The PDK used here is ASAP7 with modified .lib files: the timing, capacitance and power values were changed, while the .lef, .gds and wire RC files are unchanged. All results below are for the modified .lib, and differ from what the original PDK gives.

<file path="config.mk">
export PLATFORM = asap7
export DESIGN_NAME = pipeline_ctrl
export DESIGN_NICKNAME = d
export VERILOG_FILES = /design/src/rtl/pipeline_ctrl_pkg.sv /design/src/rtl/pipeline_ctrl_if.sv /design/src/rtl/pipeline_ctrl_fsm.sv /design/src/rtl/sat_counter.sv /design/src/rtl/pipeline_ctrl.sv
export SDC_FILE = /design/constraint.sdc
export NUM_CORES = 1
export LEC_CHECK = 0
export BUFFER_PORTS_ARGS = -buffer_cell BUFx2_ASAP7_75t_R
export CORE_MARGIN = 1.2
export CORE_UTILIZATION = 40
export CORNER = WC
export DETAILED_ROUTE_END_ITERATION = 16
export SLEW_MARGIN = 20
export SYNTH_ARGS = -nofsm -noshare
export SYNTH_HDL_FRONTEND = slang
export SYNTH_SLANG_ARGS = --single-unit
export WC_NLDM_LIB_FILES = /design/modified/asap7sc7p5t_AO_RVT_SS_nldm_211120.lib /design/modified/asap7sc7p5t_INVBUF_RVT_SS_nldm_220122.lib /design/modified/asap7sc7p5t_OA_RVT_SS_nldm_211120.lib /design/modified/asap7sc7p5t_SIMPLE_RVT_SS_nldm_211120.lib /design/modified/asap7sc7p5t_SEQ_RVT_SS_nldm_220123.lib
</file>
<file path="constraint.sdc">
# times in ps, capacitances in fF
create_clock -name clk_i -period 970 [get_ports clk_i]
set_clock_uncertainty 15 [all_clocks]
set_input_delay 242.5 -clock clk_i [delete_from_list [all_inputs] [get_ports clk_i]]
set_output_delay 242.5 -clock clk_i [all_outputs]
set_load 1 [all_outputs]
</file>
<file path="src/rtl/pipeline_ctrl_pkg.sv">
// Shared types and constants for the pipeline hazard/redirect controller.
package pipeline_ctrl_pkg;

    localparam int CNT_W  = 16;
    localparam int ADDR_W = 32;
    localparam int REG_W  = 5;

    typedef enum logic [1:0] {
        ST_RUN      = 2'd0,
        ST_MEMWAIT  = 2'd1,
        ST_REDIRECT = 2'd2
    } state_t;

    // A load in EX whose non-zero destination feeds either source of the
    // instruction in ID must hold ID for one cycle.
    function automatic logic load_use_hazard(
        input logic             mem_read,
        input logic [REG_W-1:0] rd_addr,
        input logic [REG_W-1:0] rs_addr,
        input logic [REG_W-1:0] rt_addr
    );
        return mem_read && (rd_addr != '0) &&
               ((rd_addr == rs_addr) || (rd_addr == rt_addr));
    endfunction

endpackage

</file>
<file path="src/rtl/pipeline_ctrl_if.sv">
// Signal bundle between the pipeline datapath and the hazard controller.
// There is no valid/ready handshake here: every control is a level that the
// controller computes combinationally each cycle from state plus the hazard
// inputs, and the datapath obeys it on the next posedge.
interface pipeline_ctrl_if;
    import pipeline_ctrl_pkg::*;

    // hazard/branch information from the datapath
    logic              mem_stall;
    logic              id_ex_mem_read;
    logic [REG_W-1:0]  id_ex_rd_addr;
    logic [REG_W-1:0]  if_id_rs_addr;
    logic [REG_W-1:0]  if_id_rt_addr;
    logic              branch_taken;
    logic [ADDR_W-1:0] branch_target;

    // controls back to the datapath
    logic              pc_write;
    logic              pc_src;
    logic [ADDR_W-1:0] pc_target;
    logic              if_id_write;
    logic              if_id_flush;
    logic              if_id_stall;
    logic              id_ex_bubble;
    logic [1:0]        state;

    modport master (
        output mem_stall, id_ex_mem_read, id_ex_rd_addr, if_id_rs_addr,
               if_id_rt_addr, branch_taken, branch_target,
        input  pc_write, pc_src, pc_target, if_id_write, if_id_flush,
               if_id_stall, id_ex_bubble, state
    );

    modport slave (
        input  mem_stall, id_ex_mem_read, id_ex_rd_addr, if_id_rs_addr,
               if_id_rt_addr, branch_taken, branch_target,
        output pc_write, pc_src, pc_target, if_id_write, if_id_flush,
               if_id_stall, id_ex_bubble, state
    );

endinterface

</file>
<file path="src/rtl/pipeline_ctrl_fsm.sv">
// Hazard FSM: memory freeze, load-use bubble, and branch redirect, with a
// pending-redirect register that carries a branch across a memory stall.
module pipeline_ctrl_fsm
    import pipeline_ctrl_pkg::*;
(
    input  logic           clk_i,
    input  logic           rst_i,
    pipeline_ctrl_if.slave bus
);

    state_t            state_q, state_d;
    logic              pend_q, pend_d;
    logic [ADDR_W-1:0] pend_tgt_q, pend_tgt_d;

    logic              load_use;
    logic              pc_write_c, pc_src_c, if_id_write_c;
    logic              if_id_flush_c, if_id_stall_c, id_ex_bubble_c;
    logic [ADDR_W-1:0] pc_target_c;

    assign load_use = load_use_hazard(bus.id_ex_mem_read, bus.id_ex_rd_addr,
                                      bus.if_id_rs_addr, bus.if_id_rt_addr);

    // next state and same-cycle controls; priority is freeze, load-use, branch
    always_comb begin
        state_d        = state_q;
        pend_d         = pend_q;
        pend_tgt_d     = pend_tgt_q;
        pc_write_c     = 1'b1;
        if_id_write_c  = 1'b1;
        pc_src_c       = 1'b0;
        pc_target_c    = '0;
        if_id_flush_c  = 1'b0;
        if_id_stall_c  = 1'b0;
        id_ex_bubble_c = 1'b0;

        if (rst_i) begin
            // everything quiet while reset is held
            pc_write_c    = 1'b0;
            if_id_write_c = 1'b0;
            state_d       = ST_RUN;
            pend_d        = 1'b0;
            pend_tgt_d    = '0;
        end else begin
            case (state_q)
                ST_RUN: begin
                    if (bus.mem_stall) begin
                        pc_write_c    = 1'b0;
                        if_id_write_c = 1'b0;
                        if_id_stall_c = 1'b1;
                        state_d       = ST_MEMWAIT;
                    end else if (load_use) begin
                        pc_write_c     = 1'b0;
                        if_id_write_c  = 1'b0;
                        id_ex_bubble_c = 1'b1;
                    end else if (bus.branch_taken) begin
                        pc_src_c      = 1'b1;
                        pc_target_c   = bus.branch_target;
                        if_id_flush_c = 1'b1;
                    end
                end

                ST_MEMWAIT: begin
                    // only the first taken branch seen while frozen is kept
                    if (bus.branch_taken && !pend_q) begin
                        pend_d     = 1'b1;
                        pend_tgt_d = bus.branch_target;
                    end
                    if (bus.mem_stall) begin
                        pc_write_c    = 1'b0;
                        if_id_write_c = 1'b0;
                        if_id_stall_c = 1'b1;
                    end else begin
                        if (load_use) begin
                            pc_write_c     = 1'b0;
                            if_id_write_c  = 1'b0;
                            id_ex_bubble_c = 1'b1;
                        end
                        state_d = pend_d ? ST_REDIRECT : ST_RUN;
                    end
                end

                ST_REDIRECT: begin
                    if (bus.mem_stall) begin
                        pc_write_c    = 1'b0;
                        if_id_write_c = 1'b0;
                        if_id_stall_c = 1'b1;
                        state_d       = ST_MEMWAIT;
                    end else if (load_use) begin
                        // redirect stays pending until the bubble is done
                        pc_write_c     = 1'b0;
                        if_id_write_c  = 1'b0;
                        id_ex_bubble_c = 1'b1;
                    end else begin
                        pc_src_c      = 1'b1;
                        pc_target_c   = pend_tgt_q;
                        if_id_flush_c = 1'b1;
                        pend_d        = 1'b0;
                        state_d       = ST_RUN;
                    end
                end

                default: begin
                    state_d = ST_RUN;
                end
            endcase
        end
    end

    // state and pending-redirect registers
    always_ff @(posedge clk_i) begin
        if (rst_i) begin
            state_q    <= ST_RUN;
            pend_q     <= 1'b0;
            pend_tgt_q <= '0;
        end else begin
            state_q    <= state_d;
            pend_q     <= pend_d;
            pend_tgt_q <= pend_tgt_d;
        end
    end

    assign bus.pc_write     = pc_write_c;
    assign bus.pc_src       = pc_src_c;
    assign bus.pc_target    = pc_target_c;
    assign bus.if_id_write  = if_id_write_c;
    assign bus.if_id_flush  = if_id_flush_c;
    assign bus.if_id_stall  = if_id_stall_c;
    assign bus.id_ex_bubble = id_ex_bubble_c;
    assign bus.state        = state_q;

endmodule

</file>
<file path="src/rtl/sat_counter.sv">
// Event counter that sticks at all-ones instead of wrapping.
module sat_counter
    import pipeline_ctrl_pkg::*;
#(
    parameter int W = CNT_W
) (
    input  logic         clk_i,
    input  logic         clr_i,
    input  logic         inc_i,
    output logic [W-1:0] cnt_o
);

    logic [W-1:0] cnt_q;
    logic [W-1:0] cnt_d;

    // next count: clear wins, otherwise step unless already saturated
    always_comb begin
        cnt_d = cnt_q;
        if (clr_i) begin
            cnt_d = '0;
        end else if (inc_i && (cnt_q != {W{1'b1}})) begin
            cnt_d = cnt_q + 1'b1;
        end
    end

    // count register
    always_ff @(posedge clk_i) begin
        cnt_q <= cnt_d;
    end

    assign cnt_o = cnt_q;

endmodule

</file>
<file path="src/rtl/pipeline_ctrl.sv">
// Top of the pipeline controller: flat port shell around the hazard FSM
// plus stall and flush cycle counters.
module pipeline_ctrl
    import pipeline_ctrl_pkg::*;
(
    input  logic              clk_i,
    input  logic              rst_i,
    input  logic              mem_stall_i,
    input  logic              ID_EX_MemRead_i,
    input  logic [REG_W-1:0]  ID_EX_RDaddr_i,
    input  logic [REG_W-1:0]  IF_ID_RSaddr_i,
    input  logic [REG_W-1:0]  IF_ID_RTaddr_i,
    input  logic              branch_taken_i,
    input  logic [ADDR_W-1:0] branch_target_i,
    output logic              PC_write_o,
    output logic              PC_src_o,
    output logic [ADDR_W-1:0] PC_target_o,
    output logic              IF_ID_write_o,
    output logic              IF_ID_flush_o,
    output logic              IF_ID_stall_o,
    output logic              ID_EX_bubble_o,
    output logic [1:0]        state_o,
    output logic [CNT_W-1:0]  stall_cnt_o,
    output logic [CNT_W-1:0]  flush_cnt_o
);

    pipeline_ctrl_if ctl ();

    assign ctl.mem_stall      = mem_stall_i;
    assign ctl.id_ex_mem_read = ID_EX_MemRead_i;
    assign ctl.id_ex_rd_addr  = ID_EX_RDaddr_i;
    assign ctl.if_id_rs_addr  = IF_ID_RSaddr_i;
    assign ctl.if_id_rt_addr  = IF_ID_RTaddr_i;
    assign ctl.branch_taken   = branch_taken_i;
    assign ctl.branch_target  = branch_target_i;

    pipeline_ctrl_fsm u_fsm (
        .clk_i (clk_i),
        .rst_i (rst_i),
        .bus   (ctl.slave)
    );

    assign PC_write_o     = ctl.pc_write;
    assign PC_src_o       = ctl.pc_src;
    assign PC_target_o    = ctl.pc_target;
    assign IF_ID_write_o  = ctl.if_id_write;
    assign IF_ID_flush_o  = ctl.if_id_flush;
    assign IF_ID_stall_o  = ctl.if_id_stall;
    assign ID_EX_bubble_o = ctl.id_ex_bubble;
    assign state_o        = ctl.state;

    // counters are held at zero during reset even though PC_write_o is low
    sat_counter #(.W(CNT_W)) u_stall_cnt (
        .clk_i (clk_i),
        .clr_i (rst_i),
        .inc_i (!ctl.pc_write && !rst_i),
        .cnt_o (stall_cnt_o)
    );

    sat_counter #(.W(CNT_W)) u_flush_cnt (
        .clk_i (clk_i),
        .clr_i (rst_i),
        .inc_i (ctl.if_id_flush && !rst_i),
        .cnt_o (flush_cnt_o)
    );

endmodule

</file>
<file path="asap7_excerpts/config.mk">
# From asap7/config.mk (excerpt)
# The design's config.mk overrides what is set with ?=.
export DONT_USE_CELLS          = *x1p*_ASAP7* *xp*_ASAP7*
export DONT_USE_CELLS          += SDF* ICG*
export PLACE_DENSITY ?= 0.60
export MIN_ROUTING_LAYER       ?= M2
export MIN_CLK_ROUTING_LAYER   ?= M4
export MAX_ROUTING_LAYER       ?= M7
</file>
<file path="asap7_excerpts/tech.lef">
# From asap7/lef/asap7_tech_1x_201209.lef (excerpt)
LAYER M2
  TYPE ROUTING ;
  DIRECTION HORIZONTAL ;
  WIDTH 0.018 ;
  PITCH 0.045 0.036 ;
END M2
LAYER M3
  TYPE ROUTING ;
  DIRECTION VERTICAL ;
  PITCH 0.036 ;
  WIDTH 0.018 ;
END M3
LAYER M4
  TYPE ROUTING ;
  DIRECTION HORIZONTAL ;
  PITCH 0.048 ;
  WIDTH 0.024 ;
END M4
LAYER M5
  TYPE ROUTING ;
  DIRECTION VERTICAL ;
  PITCH 0.048 ;
  WIDTH 0.024 ;
END M5
LAYER M6
  TYPE ROUTING ;
  DIRECTION HORIZONTAL ;
  PITCH 0.064 ;
  WIDTH 0.032 ;
END M6
LAYER M7
  TYPE ROUTING ;
  DIRECTION VERTICAL ;
  PITCH 0.064 ;
  WIDTH 0.032 ;
  TYPE ROUTING ;
  DIRECTION VERTICAL ;
END M7
# From asap7/lef/asap7sc7p5t_28_R_1x_220121a.lef (excerpt)
SITE asap7sc7p5t
  CLASS CORE ;
  SIZE 0.054 BY 0.270 ;
END asap7sc7p5t
</file>
<file path="asap7_excerpts/setRC.tcl">
# From asap7/setRC.tcl (excerpt)
# kohm/um and fF/um, for estimates until the routed wires are extracted.
set_layer_rc -layer M2 -resistance 4.62311E-02 -capacitance 1.84542E-01
set_layer_rc -layer M3 -resistance 3.63251E-02 -capacitance 1.53955E-01
set_layer_rc -layer M4 -resistance 2.03083E-02 -capacitance 1.89434E-01
set_layer_rc -layer M5 -resistance 1.93005E-02 -capacitance 1.71593E-01
set_layer_rc -layer M6 -resistance 1.18619E-02 -capacitance 1.76146E-01
set_layer_rc -layer M7 -resistance 1.25311E-02 -capacitance 1.47030E-01
set_wire_rc -signal -resistance 3.23151E-02 -capacitance 1.73323E-01
set_wire_rc -clock -resistance 5.13971E-02 -capacitance 1.44549E-01
</file>
<file path="asap7_excerpts/modified/cells.lib">
/* Modified .lib (not the original ASAP7 values) */
/* An excerpt, not the whole library; the values are the modified ones that the flow read. It holds,
   for a selection of cell families, the type with the most total area after synthesis of run 1. It
   also covers part of the worst setup path after synthesis of run 1. Some of that path's arcs have
   their delay table, with only the index points near the path's slews and loads. Of an arc's
   conditions, only those that set its delay on the path are kept. Further tables are examples, with
   their first few index points only. Units and nominal conditions, the same in each file, are given
   once. Other cells, attributes and tables are omitted. */
/* /design/modified/asap7sc7p5t_AO_RVT_SS_nldm_211120.lib (modified) */
library (asap7sc7p5t_AO_RVT_SS_nldm_211120) {
  delay_model : table_lookup;
  capacitive_load_unit (1,ff);
  leakage_power_unit : "1pW";
  time_unit : "1ps";
  voltage_unit : "1V";
  nom_voltage : 0.63;
  lu_table_template (delay_template_7x7_x1) {
    variable_1 : input_net_transition;
    variable_2 : total_output_net_capacitance;
  }
  cell (AO21x1_ASAP7_75t_R) {
    area : 0.08748;
    leakage_power () {
      value : 1531.75;
    }
    pin (Y) {
      direction : output;
      function : "(A1 * A2) + (B)";
      timing () {
        related_pin : "A1";
        timing_sense : positive_unate;
        timing_type : combinational;
        cell_fall (delay_template_7x7_x1) {
          index_1 ("10, 20, 40");
          index_2 ("0.72, 1.44, 2.88");
          values ( \
            "27.6328, 31.7897, 38.8302", \
            "30.2165, 34.3237, 41.3909", \
            "35.5456, 39.6786, 46.7533" \
          );
        }
      }
    }
    pin (A1) {
      direction : input;
      capacitance : 0.571102;
    }
    pin (A2) {
      direction : input;
      capacitance : 0.58636;
    }
    pin (B) {
      direction : input;
      capacitance : 0.587347;
    }
  }
}
/* /design/modified/asap7sc7p5t_INVBUF_RVT_SS_nldm_220122.lib (modified) */
library (asap7sc7p5t_INVBUF_RVT_SS_nldm_211120) {
  lu_table_template (delay_template_7x7_x1) {
    variable_1 : input_net_transition;
    variable_2 : total_output_net_capacitance;
  }
  power_lut_template (power_template_7x7_x1) {
    variable_1 : input_transition_time;
    variable_2 : total_output_net_capacitance;
  }
  cell (BUFx2_ASAP7_75t_R) {
    area : 0.0729;
    leakage_power () {
      value : 3451.2;
    }
    pin (Y) {
      direction : output;
      function : "A";
      timing () {
        related_pin : "A";
        timing_sense : positive_unate;
        timing_type : combinational;
        cell_fall (delay_template_7x7_x1) {
          index_1 ("5, 10, 20, 40");
          index_2 ("1.44, 2.88, 5.76");
          values ( \
            "31.2899, 36.5411, 45.4677", \
            "33.1567, 38.3911, 47.3303", \
            "37.243, 42.4959, 51.4231", \
            "45.1878, 50.4494, 59.3412" \
          );
        }
      }
      internal_power () {
        related_pin : "A";
        rise_power (power_template_7x7_x1) {
          index_1 ("5, 10, 20");
          index_2 ("1.44, 2.88, 5.76");
          values ( \
            "0.0890071, 0.0930611, 0.0962338", \
            "0.0877766, 0.0916949, 0.0949013", \
            "0.0850694, 0.0883896, 0.0917748" \
          );
        }
      }
    }
    pin (A) {
      direction : input;
      capacitance : 0.643255;
    }
  }
  cell (INVx1_ASAP7_75t_R) {
    area : 0.04374;
    leakage_power () {
      value : 714.23;
    }
    pin (Y) {
      direction : output;
      function : "!A";
      timing () {
        related_pin : "A";
        timing_sense : negative_unate;
        timing_type : combinational;
        cell_rise (delay_template_7x7_x1) {
          index_1 ("5, 10, 20");
          index_2 ("0.72, 1.44");
          values ( \
            "12.2213, 17.9867", \
            "14.3978, 20.2029", \
            "18.7083, 24.6354" \
          );
        }
      }
    }
    pin (A) {
      direction : input;
      capacitance : 0.578766;
    }
  }
}
/* /design/modified/asap7sc7p5t_OA_RVT_SS_nldm_211120.lib (modified) */
library (asap7sc7p5t_OA_RVT_SS_nldm_211120) {
  lu_table_template (delay_template_7x7_x1) {
    variable_1 : input_net_transition;
    variable_2 : total_output_net_capacitance;
  }
  power_lut_template (power_template_7x7_x1) {
    variable_1 : input_transition_time;
    variable_2 : total_output_net_capacitance;
  }
  cell (OA211x2_ASAP7_75t_R) {
    area : 0.11664;
    leakage_power () {
      value : 2828.35;
    }
    pin (Y) {
      direction : output;
      function : "(A1 * B * C) + (A2 * B * C)";
      timing () {
        related_pin : "C";
        timing_sense : positive_unate;
        timing_type : combinational;
        when : "(A1 * A2 * B)";
        cell_fall (delay_template_7x7_x1) {
          index_1 ("20, 40, 80");
          index_2 ("1.44, 2.88, 5.76");
          values ( \
            "45.7944, 50.5764, 58.0284", \
            "51.4357, 56.1909, 63.6774", \
            "62.8791, 67.5743, 75.0633" \
          );
        }
      }
      internal_power () {
        related_pin : "C";
        when : "(!A1 * A2 * B)";
        rise_power (power_template_7x7_x1) {
          index_1 ("5, 10, 20");
          index_2 ("1.44, 2.88");
          values ( \
            "0.0908485, 0.0932293", \
            "0.0904214, 0.0928091", \
            "0.0896692, 0.0922465" \
          );
        }
      }
    }
    pin (A1) {
      direction : input;
      capacitance : 0.461568;
    }
    pin (A2) {
      direction : input;
      capacitance : 0.491031;
    }
    pin (B) {
      direction : input;
      capacitance : 0.372241;
    }
    pin (C) {
      direction : input;
      capacitance : 0.382659;
    }
  }
}
/* /design/modified/asap7sc7p5t_SIMPLE_RVT_SS_nldm_211120.lib (modified) */
library (asap7sc7p5t_SIMPLE_RVT_SS_nldm_211120) {
  lu_table_template (delay_template_7x7_x1) {
    variable_1 : input_net_transition;
    variable_2 : total_output_net_capacitance;
  }
  cell (AND2x2_ASAP7_75t_R) {
    area : 0.08748;
    leakage_power () {
      value : 4087.81;
    }
    pin (Y) {
      direction : output;
      function : "(A * B)";
      timing () {
        related_pin : "B";
        timing_sense : positive_unate;
        timing_type : combinational;
        cell_fall (delay_template_7x7_x1) {
          index_1 ("10, 20, 40");
          index_2 ("2.88, 5.76");
          values ( \
            "26.8242, 32.9535", \
            "29.5752, 35.7185", \
            "35.0539, 41.1275" \
          );
        }
      }
    }
    pin (A) {
      direction : input;
      capacitance : 0.402746;
    }
    pin (B) {
      direction : input;
      capacitance : 0.441349;
    }
  }
  cell (NAND2x1_ASAP7_75t_R) {
    area : 0.08748;
    leakage_power () {
      value : 1050.5;
    }
    pin (Y) {
      direction : output;
      function : "(!A) + (!B)";
      timing () {
        related_pin : "A";
        timing_sense : negative_unate;
        timing_type : combinational;
        cell_rise (delay_template_7x7_x1) {
          index_1 ("5, 10, 20");
          index_2 ("0.72, 1.44");
          values ( \
            "11.3222, 14.9123", \
            "12.5658, 16.1867", \
            "15.2416, 18.8406" \
          );
        }
      }
    }
    pin (A) {
      direction : input;
      capacitance : 1.01739;
    }
    pin (B) {
      direction : input;
      capacitance : 1.01689;
    }
  }
  cell (NOR2x1_ASAP7_75t_R) {
    area : 0.08748;
    leakage_power () {
      value : 2191.1;
    }
    pin (Y) {
      direction : output;
      function : "(!A * !B)";
      timing () {
        related_pin : "A";
        timing_sense : negative_unate;
        timing_type : combinational;
        cell_rise (delay_template_7x7_x1) {
          index_1 ("5, 10, 20");
          index_2 ("0.72, 1.44, 2.88");
          values ( \
            "9.76129, 13.0164, 19.4554", \
            "10.9038, 14.183, 20.6485", \
            "12.8815, 16.1853, 22.6901" \
          );
        }
      }
    }
    pin (A) {
      direction : input;
      capacitance : 0.977813;
    }
    pin (B) {
      direction : input;
      capacitance : 0.99388;
    }
  }
  cell (OR3x1_ASAP7_75t_R) {
    area : 0.08748;
    leakage_power () {
      value : 2163.13;
    }
    pin (Y) {
      direction : output;
      function : "(A) + (B) + (C)";
    }
    pin (A) {
      direction : input;
      capacitance : 0.576638;
    }
    pin (B) {
      direction : input;
      capacitance : 0.536448;
    }
    pin (C) {
      direction : input;
      capacitance : 0.536995;
    }
  }
  cell (OR5x1_ASAP7_75t_R) {
    area : 0.11664;
    pin (Y) {
      direction : output;
      function : "(A) + (B) + (C) + (D) + (E)";
      timing () {
        related_pin : "E";
        timing_sense : positive_unate;
        timing_type : combinational;
        cell_fall (delay_template_7x7_x1) {
          index_1 ("5, 10, 20, 40");
          index_2 ("1.44, 2.88");
          values ( \
            "70.7344, 80.9212", \
            "71.7953, 81.9864", \
            "73.5232, 83.6935", \
            "76.3256, 86.5229" \
          );
        }
      }
    }
    pin (A) {
      direction : input;
      capacitance : 0.507211;
    }
    pin (B) {
      direction : input;
      capacitance : 0.456476;
    }
    pin (C) {
      direction : input;
      capacitance : 0.454854;
    }
    pin (D) {
      direction : input;
      capacitance : 0.456198;
    }
    pin (E) {
      direction : input;
      capacitance : 0.495254;
    }
  }
  cell (XOR2x2_ASAP7_75t_R) {
    area : 0.16038;
    leakage_power () {
      value : 5727.26;
    }
    pin (Y) {
      direction : output;
      function : "(A * !B) + (!A * B)";
      timing () {
        related_pin : "B";
        timing_sense : positive_unate;
        timing_type : combinational;
        when : "!A";
        cell_fall (delay_template_7x7_x1) {
          index_1 ("5, 10");
          index_2 ("1.44, 2.88, 5.76");
          values ( \
            "46.479, 52.9267, 63.37", \
            "48.0355, 54.4927, 64.9311" \
          );
        }
      }
    }
    pin (A) {
      direction : input;
      capacitance : 0.787947;
    }
    pin (B) {
      direction : input;
      capacitance : 0.838075;
    }
  }
}
/* /design/modified/asap7sc7p5t_SEQ_RVT_SS_nldm_220123.lib (modified) */
library (asap7sc7p5t_SEQ_RVT_SS_nldm_220123) {
  lu_table_template (delay_template_7x7) {
    variable_1 : input_net_transition;
    variable_2 : total_output_net_capacitance;
  }
  power_lut_template (passive_power_template_7x1) {
    variable_1 : input_transition_time;
  }
  cell (DFFHQNx1_ASAP7_75t_R) {
    area : 0.2916;
    leakage_power () {
      value : 5666.83;
    }
    pin (QN) {
      direction : output;
      function : "IQN";
      timing () {
        related_pin : "CLK";
        timing_sense : non_unate;
        timing_type : rising_edge;
        cell_rise (delay_template_7x7) {
          index_1 ("5, 10, 20");
          index_2 ("0.72, 1.44");
          values ( \
            "86.8058, 96.4337", \
            "89.0826, 98.704", \
            "93.7197, 103.335" \
          );
        }
      }
    }
    pin (CLK) {
      direction : input;
      capacitance : 0.580629;
      internal_power () {
        when : "(!D * !QN)";
        fall_power (passive_power_template_7x1) {
          index_1 ("5, 10");
          values ( \
            "0.234677, 0.233583" \
          );
        }
      }
    }
    pin (D) {
      direction : input;
      capacitance : 0.682144;
    }
    ff (IQN,IQNN) {
      clocked_on : "CLK";
      next_state : "!D";
    }
  }
}
</file>
Results with the modified .lib:
==> The excerpt's cells in the synthesized netlist of run 1 <==
{ "synth_cell_usage": {"columns": ["cell_type", "n", "area_um2"], "rows": [
  ["DFFHQNx1", 67, 19.537],
  ["OA211x2", 72, 8.398],
  ["BUFx2", 96, 6.998],
  ["AND2x2", 46, 4.024],
  ["NOR2x1", 45, 3.937],
  ["NAND2x1", 39, 3.412],
  ["INVx1", 44, 1.925],
  ["XOR2x2", 10, 1.604],
  ["AO21x1", 14, 1.225],
  ["OR3x1", 12, 1.050],
  ["OR5x1", 4, 0.467],
  ["other types (18)", 76, 8.894],
  ["total", 525, 61.469]
]} }

==> Cell delays on the worst setup path before layout of run 1 <==
OpenSTA, ideal clock, no wires.
{ "synth_launch": {"kind": "input port to output port", "input_arrival_ps": 242.5} }
{ "synth_path_arcs": {"columns": ["cell_type", "arc", "edge_in_out", "input_slew_ps", "load_cap_fF", "cell_delay_ps", "out_arrival_ps"], "rows": [
  ["XOR2x2", "B to Y", "fall to fall", 0.0, 0.50, 40.7, 283.2],
  ["OR5x1", "E to Y", "fall to fall", 16.4, 1.71, 74.8, 358.0],
  ["AO21x1", "A1 to Y", "fall to fall", 33.6, 0.64, 33.4, 391.4],
  ["BUFx2", "A to Y", "fall to fall", 13.2, 5.05, 46.5, 437.8],
  ["AND2x2", "B to Y", "fall to fall", 36.3, 4.56, 37.6, 475.4],
  ["BUFx2", "A to Y", "fall to fall", 23.4, 5.21, 51.0, 526.5],
  ["OA211x2", "C to Y", "fall to fall", 37.2, 0.64, 48.0, 574.5],
  ["BUFx2", "A to Y", "fall to fall", 15.5, 1.00, 33.8, 608.3]
]} }
{ "synth_capture": {"arrival_ps": 608.3, "required_ps": 712.5, "slack_ps": 104.2} }

Results with the modified .lib:
==> results.cfg, run 1 <==
[outcome]
status = completed

[pwr]
seqPwrFrac_pct = 41.3
clockPowerShare_pct = 38.6
p_comb_share_pct = 20.1
internal_power_mw = 0.0519
cellPowerDensity_nw_per_um2 = 1320
p_sw_share_pct = 40.4
power.switching_mw = 0.0362
leakage_nw = 1480
vdd_drop_max_v = 0.000397

[synth]
yosys.area_share.adder_pct = 0
synth_compound_area_share_pct = 20.3
ys.flop_type = DFFHQNx1
synthSimpleGateAreaFrac_pct = 27.9
synth_xor_area_share_pct = 4.96
synth.net_count = 577
async_flop_share_pct = 0
yosysWarnings = 1
synthCells = 525
ys_types = 29
ys_seq_elements = 67
synth.cell_area_um2 = 61.5
ys_seq_area_share_pct = 31.8
syn_avg_cell_area_um2 = 0.117
synth_comb_area_leader = simple AND/OR/NAND/NOR gates

[flow_run]
max-cap-violations = 0

[floorplan]
die_y_um = 14.8
io_pins = 124
die_area_um2 = 219
num_rows = 45
die_x_um = 14.8
initial_core_util_pct = 41.1
coreArea_um2 = 150

[route]
ant_nets = 0
routedWlPerCell_um = 1.89
routed-via-count = 4451
drt_iter0_drc = 108
dr.pass1.iters = 4
viasPerCell = 6.74
drcViolationCount = 0
drt-total-wl_mm = 1.25

[clock_network]
cts.sinks = 67
root_buffer = BUFx4
insertion_delay_ps = 110
htreeDepth = 3
cts_buffer_depth = 2
cts_buffers = 9
cts.reportedPaths.clkPinSlew_ps = 40
ctsResizeCount = 0
cts_tree = done
cts_hold_buf = 0
post-cts-setup-buffers = 0

[place]
gp_congestion = 0.550
hpwl_um = 897
port_buffers = 123

[sta]
final_hold_viol_count = 0
relSlewSlack_pct = 29.5
rsz0062_at_grt = false
max_slew.worst_pin.slew_ps = 225
layout_min_cycle_time_ps = 869
period_share_pct = 89.6
max_freq_mhz = 1150
drv_slew = 0
finalSetupViolCount = 0
tns_ps = 0

[layout]
n_antenna_cell = 0
post-route-util_pct = 45.3
areaGrowthSynthToFinish_pct = 10.2
nets = 620
drive_gt1_share_pct = 52.5

[worst_setup_path]
critPathLaunchType = primary input
arrival_ps = 612
reg2reg_slack_ps = 398
crit_required_ps = 713
cp-end-kind = primary output
criticalPathCategory = in2out
cp_max_fo = 37

[global_routing]
grt_overflow_total = 0
grt_first_pass_wirelength_mm = 1.99
grt_pass1_vias = 4296
grt_max_degree = 65
track_usage_pct = 7.06

[worst_hold_path]
worstHoldPathType = reg2reg
==> metrics by stage <==
step                std cells  area (um^2)  total power [mW]  worst slack [ps]  hold WS [ps]
finish                    660         67.7            0.0896               101          98.2
global route              660         67.7            0.0944              88.1           103
CTS                       658         67.4            0.0909               102          98.0
detailed placement        645         66.3            0.0563               104          97.9
global placement          645         66.3            0.0561               106          93.6
floorplan                 525         61.5            0.0530               104          89.8
==> registers in the layout, indices dropped and copies added (netlist names) <==
name	flops
u_fsm.pend_tgt_q	32
u_stall_cnt.cnt_o	16
u_flush_cnt.cnt_o	16
u_fsm.pend_q	1
u_fsm.bus.state	2
==> cell families (layout without fill, tap and decap cells) <==
logic type | after synthesis | after routing
xor gates and xnor gates | 19 | 19
AOI/OAI and AO/OA | 108 | 108
buffers and inverters | 143 | 188
DFF | 67 | 67
and+or+nand+nor | 188 | 188
==> metal layers <==
metal | GRT usage, % | up-vias | routed length [um]
M1 | - | 1789 | -
M2 | 15.6 | 2336 | 496
M3 | 12.4 | 242 | 536
M4 | 3.23 | 84 | 127
M5 | 3.65 | 0 | 86
M6 | 0 | 0 | 0
M7 | 0 | - | 0
==> final cells by class <==
type / count / area, um^2
fillers: 786 / 81.9
multi-input cells: 315 / 32.6
flip-flops and latches: 67 / 19.5
repair buffers: 131 / 9.80
well taps: 90 / 2.62
inverters: 44 / 1.95
clock buffers: 10 / 1.04
clock inverters: 3 / 0.131
==> power groups by stage <==
| stage | clock [mW] | combinational (mW) | sequential (mW) |
|---|---|---|---|
| 3_5_place_dp | 0 | 0.0179 | 0.0384 |
| 2_1_floorplan | 0 | 0.0148 | 0.0382 |
| 4_1_cts | 0.0360 | 0.0180 | 0.0370 |
| 5_1_grt | 0.0380 | 0.0193 | 0.0371 |
| 6_report | 0.0346 | 0.0180 | 0.0370 |
| 3_3_place_gp | 0 | 0.0177 | 0.0384 |
==> path summary, 6_finish.rpt <==
check                             start               endpoint  cells after the start
setup / recovery      ID_EX_RDaddr_i[1]        PC_target_o[20]                      7
hold reg to reg   u_stall_cnt.cnt_o[15]  u_stall_cnt.cnt_o[15]                      2
setup reg to reg   u_stall_cnt.cnt_o[0]   u_stall_cnt.cnt_o[7]                      6
hold / removal    u_stall_cnt.cnt_o[15]  u_stall_cnt.cnt_o[15]                      2
==> synth_stat cells, types with 9 or more instances <==
cell type	instances	area (um^2)
BUFx2	96	7.00
OA211x2	72	8.40
DFFHQNx1	67	19.5
AND2x2	46	4.02
NOR2x1	45	3.94
INVx1	44	1.92
NAND2x1	39	3.41
AND3x1	17	1.49
AO21x1	14	1.22
OR3x1	12	1.05
OA21x2	10	1.02
XOR2x2	10	1.60
XNOR2x2	9	1.44
==> cells in the final DEF (no fill, tap or decap), types with 12 or more instances in the layout <==
master    netlist  final
NAND2x1        39     39
INVx1          44     46
AND2x2         46     46
OR3x1          12     12
AO21x1         14     14
OA211x2        72     72
NOR2x1         45     45
AND3x1         17     17
DFFHQNx1       67     67
BUFx2          96    126
==> worst max-delay path, cell delays in order <==
cell and delay, ps:
BUFx2 33, XOR2x2 48, OR5x1 76, AO21x1 38
AND2x2 62, OA211x2 67, BUFx2 35
(Power assumes the default switching activity.)
==> inputs of run 2 (changes only) <==
--- a/config.mk
+++ b/config.mk
@@ -7,10 +7,10 @@
 export LEC_CHECK = 0
 export BUFFER_PORTS_ARGS = -buffer_cell BUFx2_ASAP7_75t_R
 export CORE_MARGIN = 1.2
-export CORE_UTILIZATION = 40
+export CORE_UTILIZATION = 45
 export CORNER = WC
 export DETAILED_ROUTE_END_ITERATION = 16
-export SLEW_MARGIN = 20
+export PLACE_DENSITY = 0.7
 export SYNTH_ARGS = -nofsm -noshare
 export SYNTH_HDL_FRONTEND = slang
 export SYNTH_SLANG_ARGS = --single-unit
Results with the modified .lib:
==> results.cfg, run 2 (synthesis gave the netlist of run 1 again) <==
[layout]
nets = 619
post-route-util_pct = 51.3
n_antenna_cell = 0
regMostFlops = u_fsm.pend_tgt_q
drive_gt1_share_pct = 52.4
areaGrowthSynthToFinish_pct = 9.80
final_common_cell = BUFx2
largest_register_ffs = 32
final_cell_mix = 127 x BUFx2, 72 x OA211x2, 67 x DFFHQNx1, 47 x INVx1, 46 x AND2x2

[clock_network]
cts_tree = done
htreeDepth = 3
cts_buffers = 9
post-cts-setup-buffers = 0
insertion_delay_ps = 111
cts_buffer_depth = 2
cts.sinks = 67
cts.reportedPaths.clkPinSlew_ps = 42
root_buffer = BUFx4
ctsResizeCount = 0
cts_hold_buf = 0

[sta]
rsz0062_at_grt = false
period_share_pct = 89.5
max_freq_mhz = 1150
drv_slew = 0
finalSetupViolCount = 0
max_slew.worst_pin.slew_ps = 247
relSlewSlack_pct = 22.9
holdWs_ps = 98.8
tns_ps = 0
layout_min_cycle_time_ps = 868
final_hold_viol_count = 0

[floorplan]
die_area_um2 = 198
initial_core_util_pct = 46.7
num_rows = 42
die_x_um = 14.1
coreArea_um2 = 132
io_pins = 124
die_y_um = 14.1

[pwr]
p_total_mw = 0.0920
cellPowerDensity_nw_per_um2 = 1360
vdd_drop_max_v = 0.000521
leakage_nw = 1470

[place]
gp_congestion = 0.531
hpwl_um = 897
port_buffers = 123

[outcome]
status = completed

[global_routing]
grt_overflow_total = 0
grt_max_degree = 54
grt_first_pass_wirelength_mm = 1.97
track_usage_pct = 7.67
grt_pass1_vias = 4320

[worst_setup_path]
cp-end-kind = primary output
cp_max_fo = 37
crit_required_ps = 713
criticalPathCategory = in2out
arrival_ps = 610
critPathLaunchType = primary input

[route]
viasPerCell = 6.79
drt-total-wl_mm = 1.24
dr.pass1.iters = 3
routed-via-count = 4456
drcViolationCount = 0
ant_nets = 0
routedWlPerCell_um = 1.89
drt_iter0_drc = 122

[flow_run]
max-cap-violations = 0

[worst_hold_path]
worstHoldPathType = reg2reg
==> run 2: cell count changes in the layout (fill, tap and decap cells not counted), sizes merged <==
cell / before / now
INV: 47 / 50
BUF: 141 / 140
==> run 2: report_power, final <==
| group | total, mW | switching [mW] | internal [mW] | leakage [nW] |
|---|---|---|---|---|
| clock network | 0.0373 | 0.0266 | 0.0107 | 34.6 |
| registers | 0.0370 | 0.00193 | 0.0347 | 312 |
| logic | 0.0178 | 0.00947 | 0.00718 | 1120 |
==> run 2: final timing paths <==
path,start,end,slack (ps),cells after the start
worst min-delay path,u_stall_cnt.cnt_o[15],u_stall_cnt.cnt_o[15],99,2
worst max-delay path,ID_EX_RDaddr_i[1],PC_target_o[12],102,7
worst max register to register,u_stall_cnt.cnt_o[0],u_stall_cnt.cnt_o[7],399,6
worst min register to register,u_stall_cnt.cnt_o[15],u_stall_cnt.cnt_o[15],99,2
==> run 2: stage by stage <==
stage               std cells  area (um^2)  worst slack (ps)
floorplan                 525         61.5               104
global placement          640         66.1               105
detailed placement        640         66.1               104
CTS                       656         67.5               100
global route              656         67.5              79.0
finish                    656         67.5               102
==> run 2: metal layers <==
metal  track usage (%)  wire, um
M2                16.2       471
M3                14.0       555
M4                3.71       125
M5                3.94        84
M6                   0         0
M7                   0         0
==> run 2: critical path: stages <==
cell     delay (ps)
BUFx2            33
XOR2x2           48
OR5x1            76
AO21x1           37
AND2x2           63
OA211x2          66
BUFx2            36
==> run 2: cell type report <==
| class | instances | area [um^2] |
|---|---|---|
| clock inverter | 6 | 0.335 |
| sequential | 67 | 19.5 |
| timing repair buffer | 130 | 9.55 |
| inverter | 44 | 1.95 |
| clock buffer | 10 | 1.04 |
| tap | 84 | 2.45 |
| fill | 705 | 64.2 |
| multi-input combinational | 315 | 32.6 |
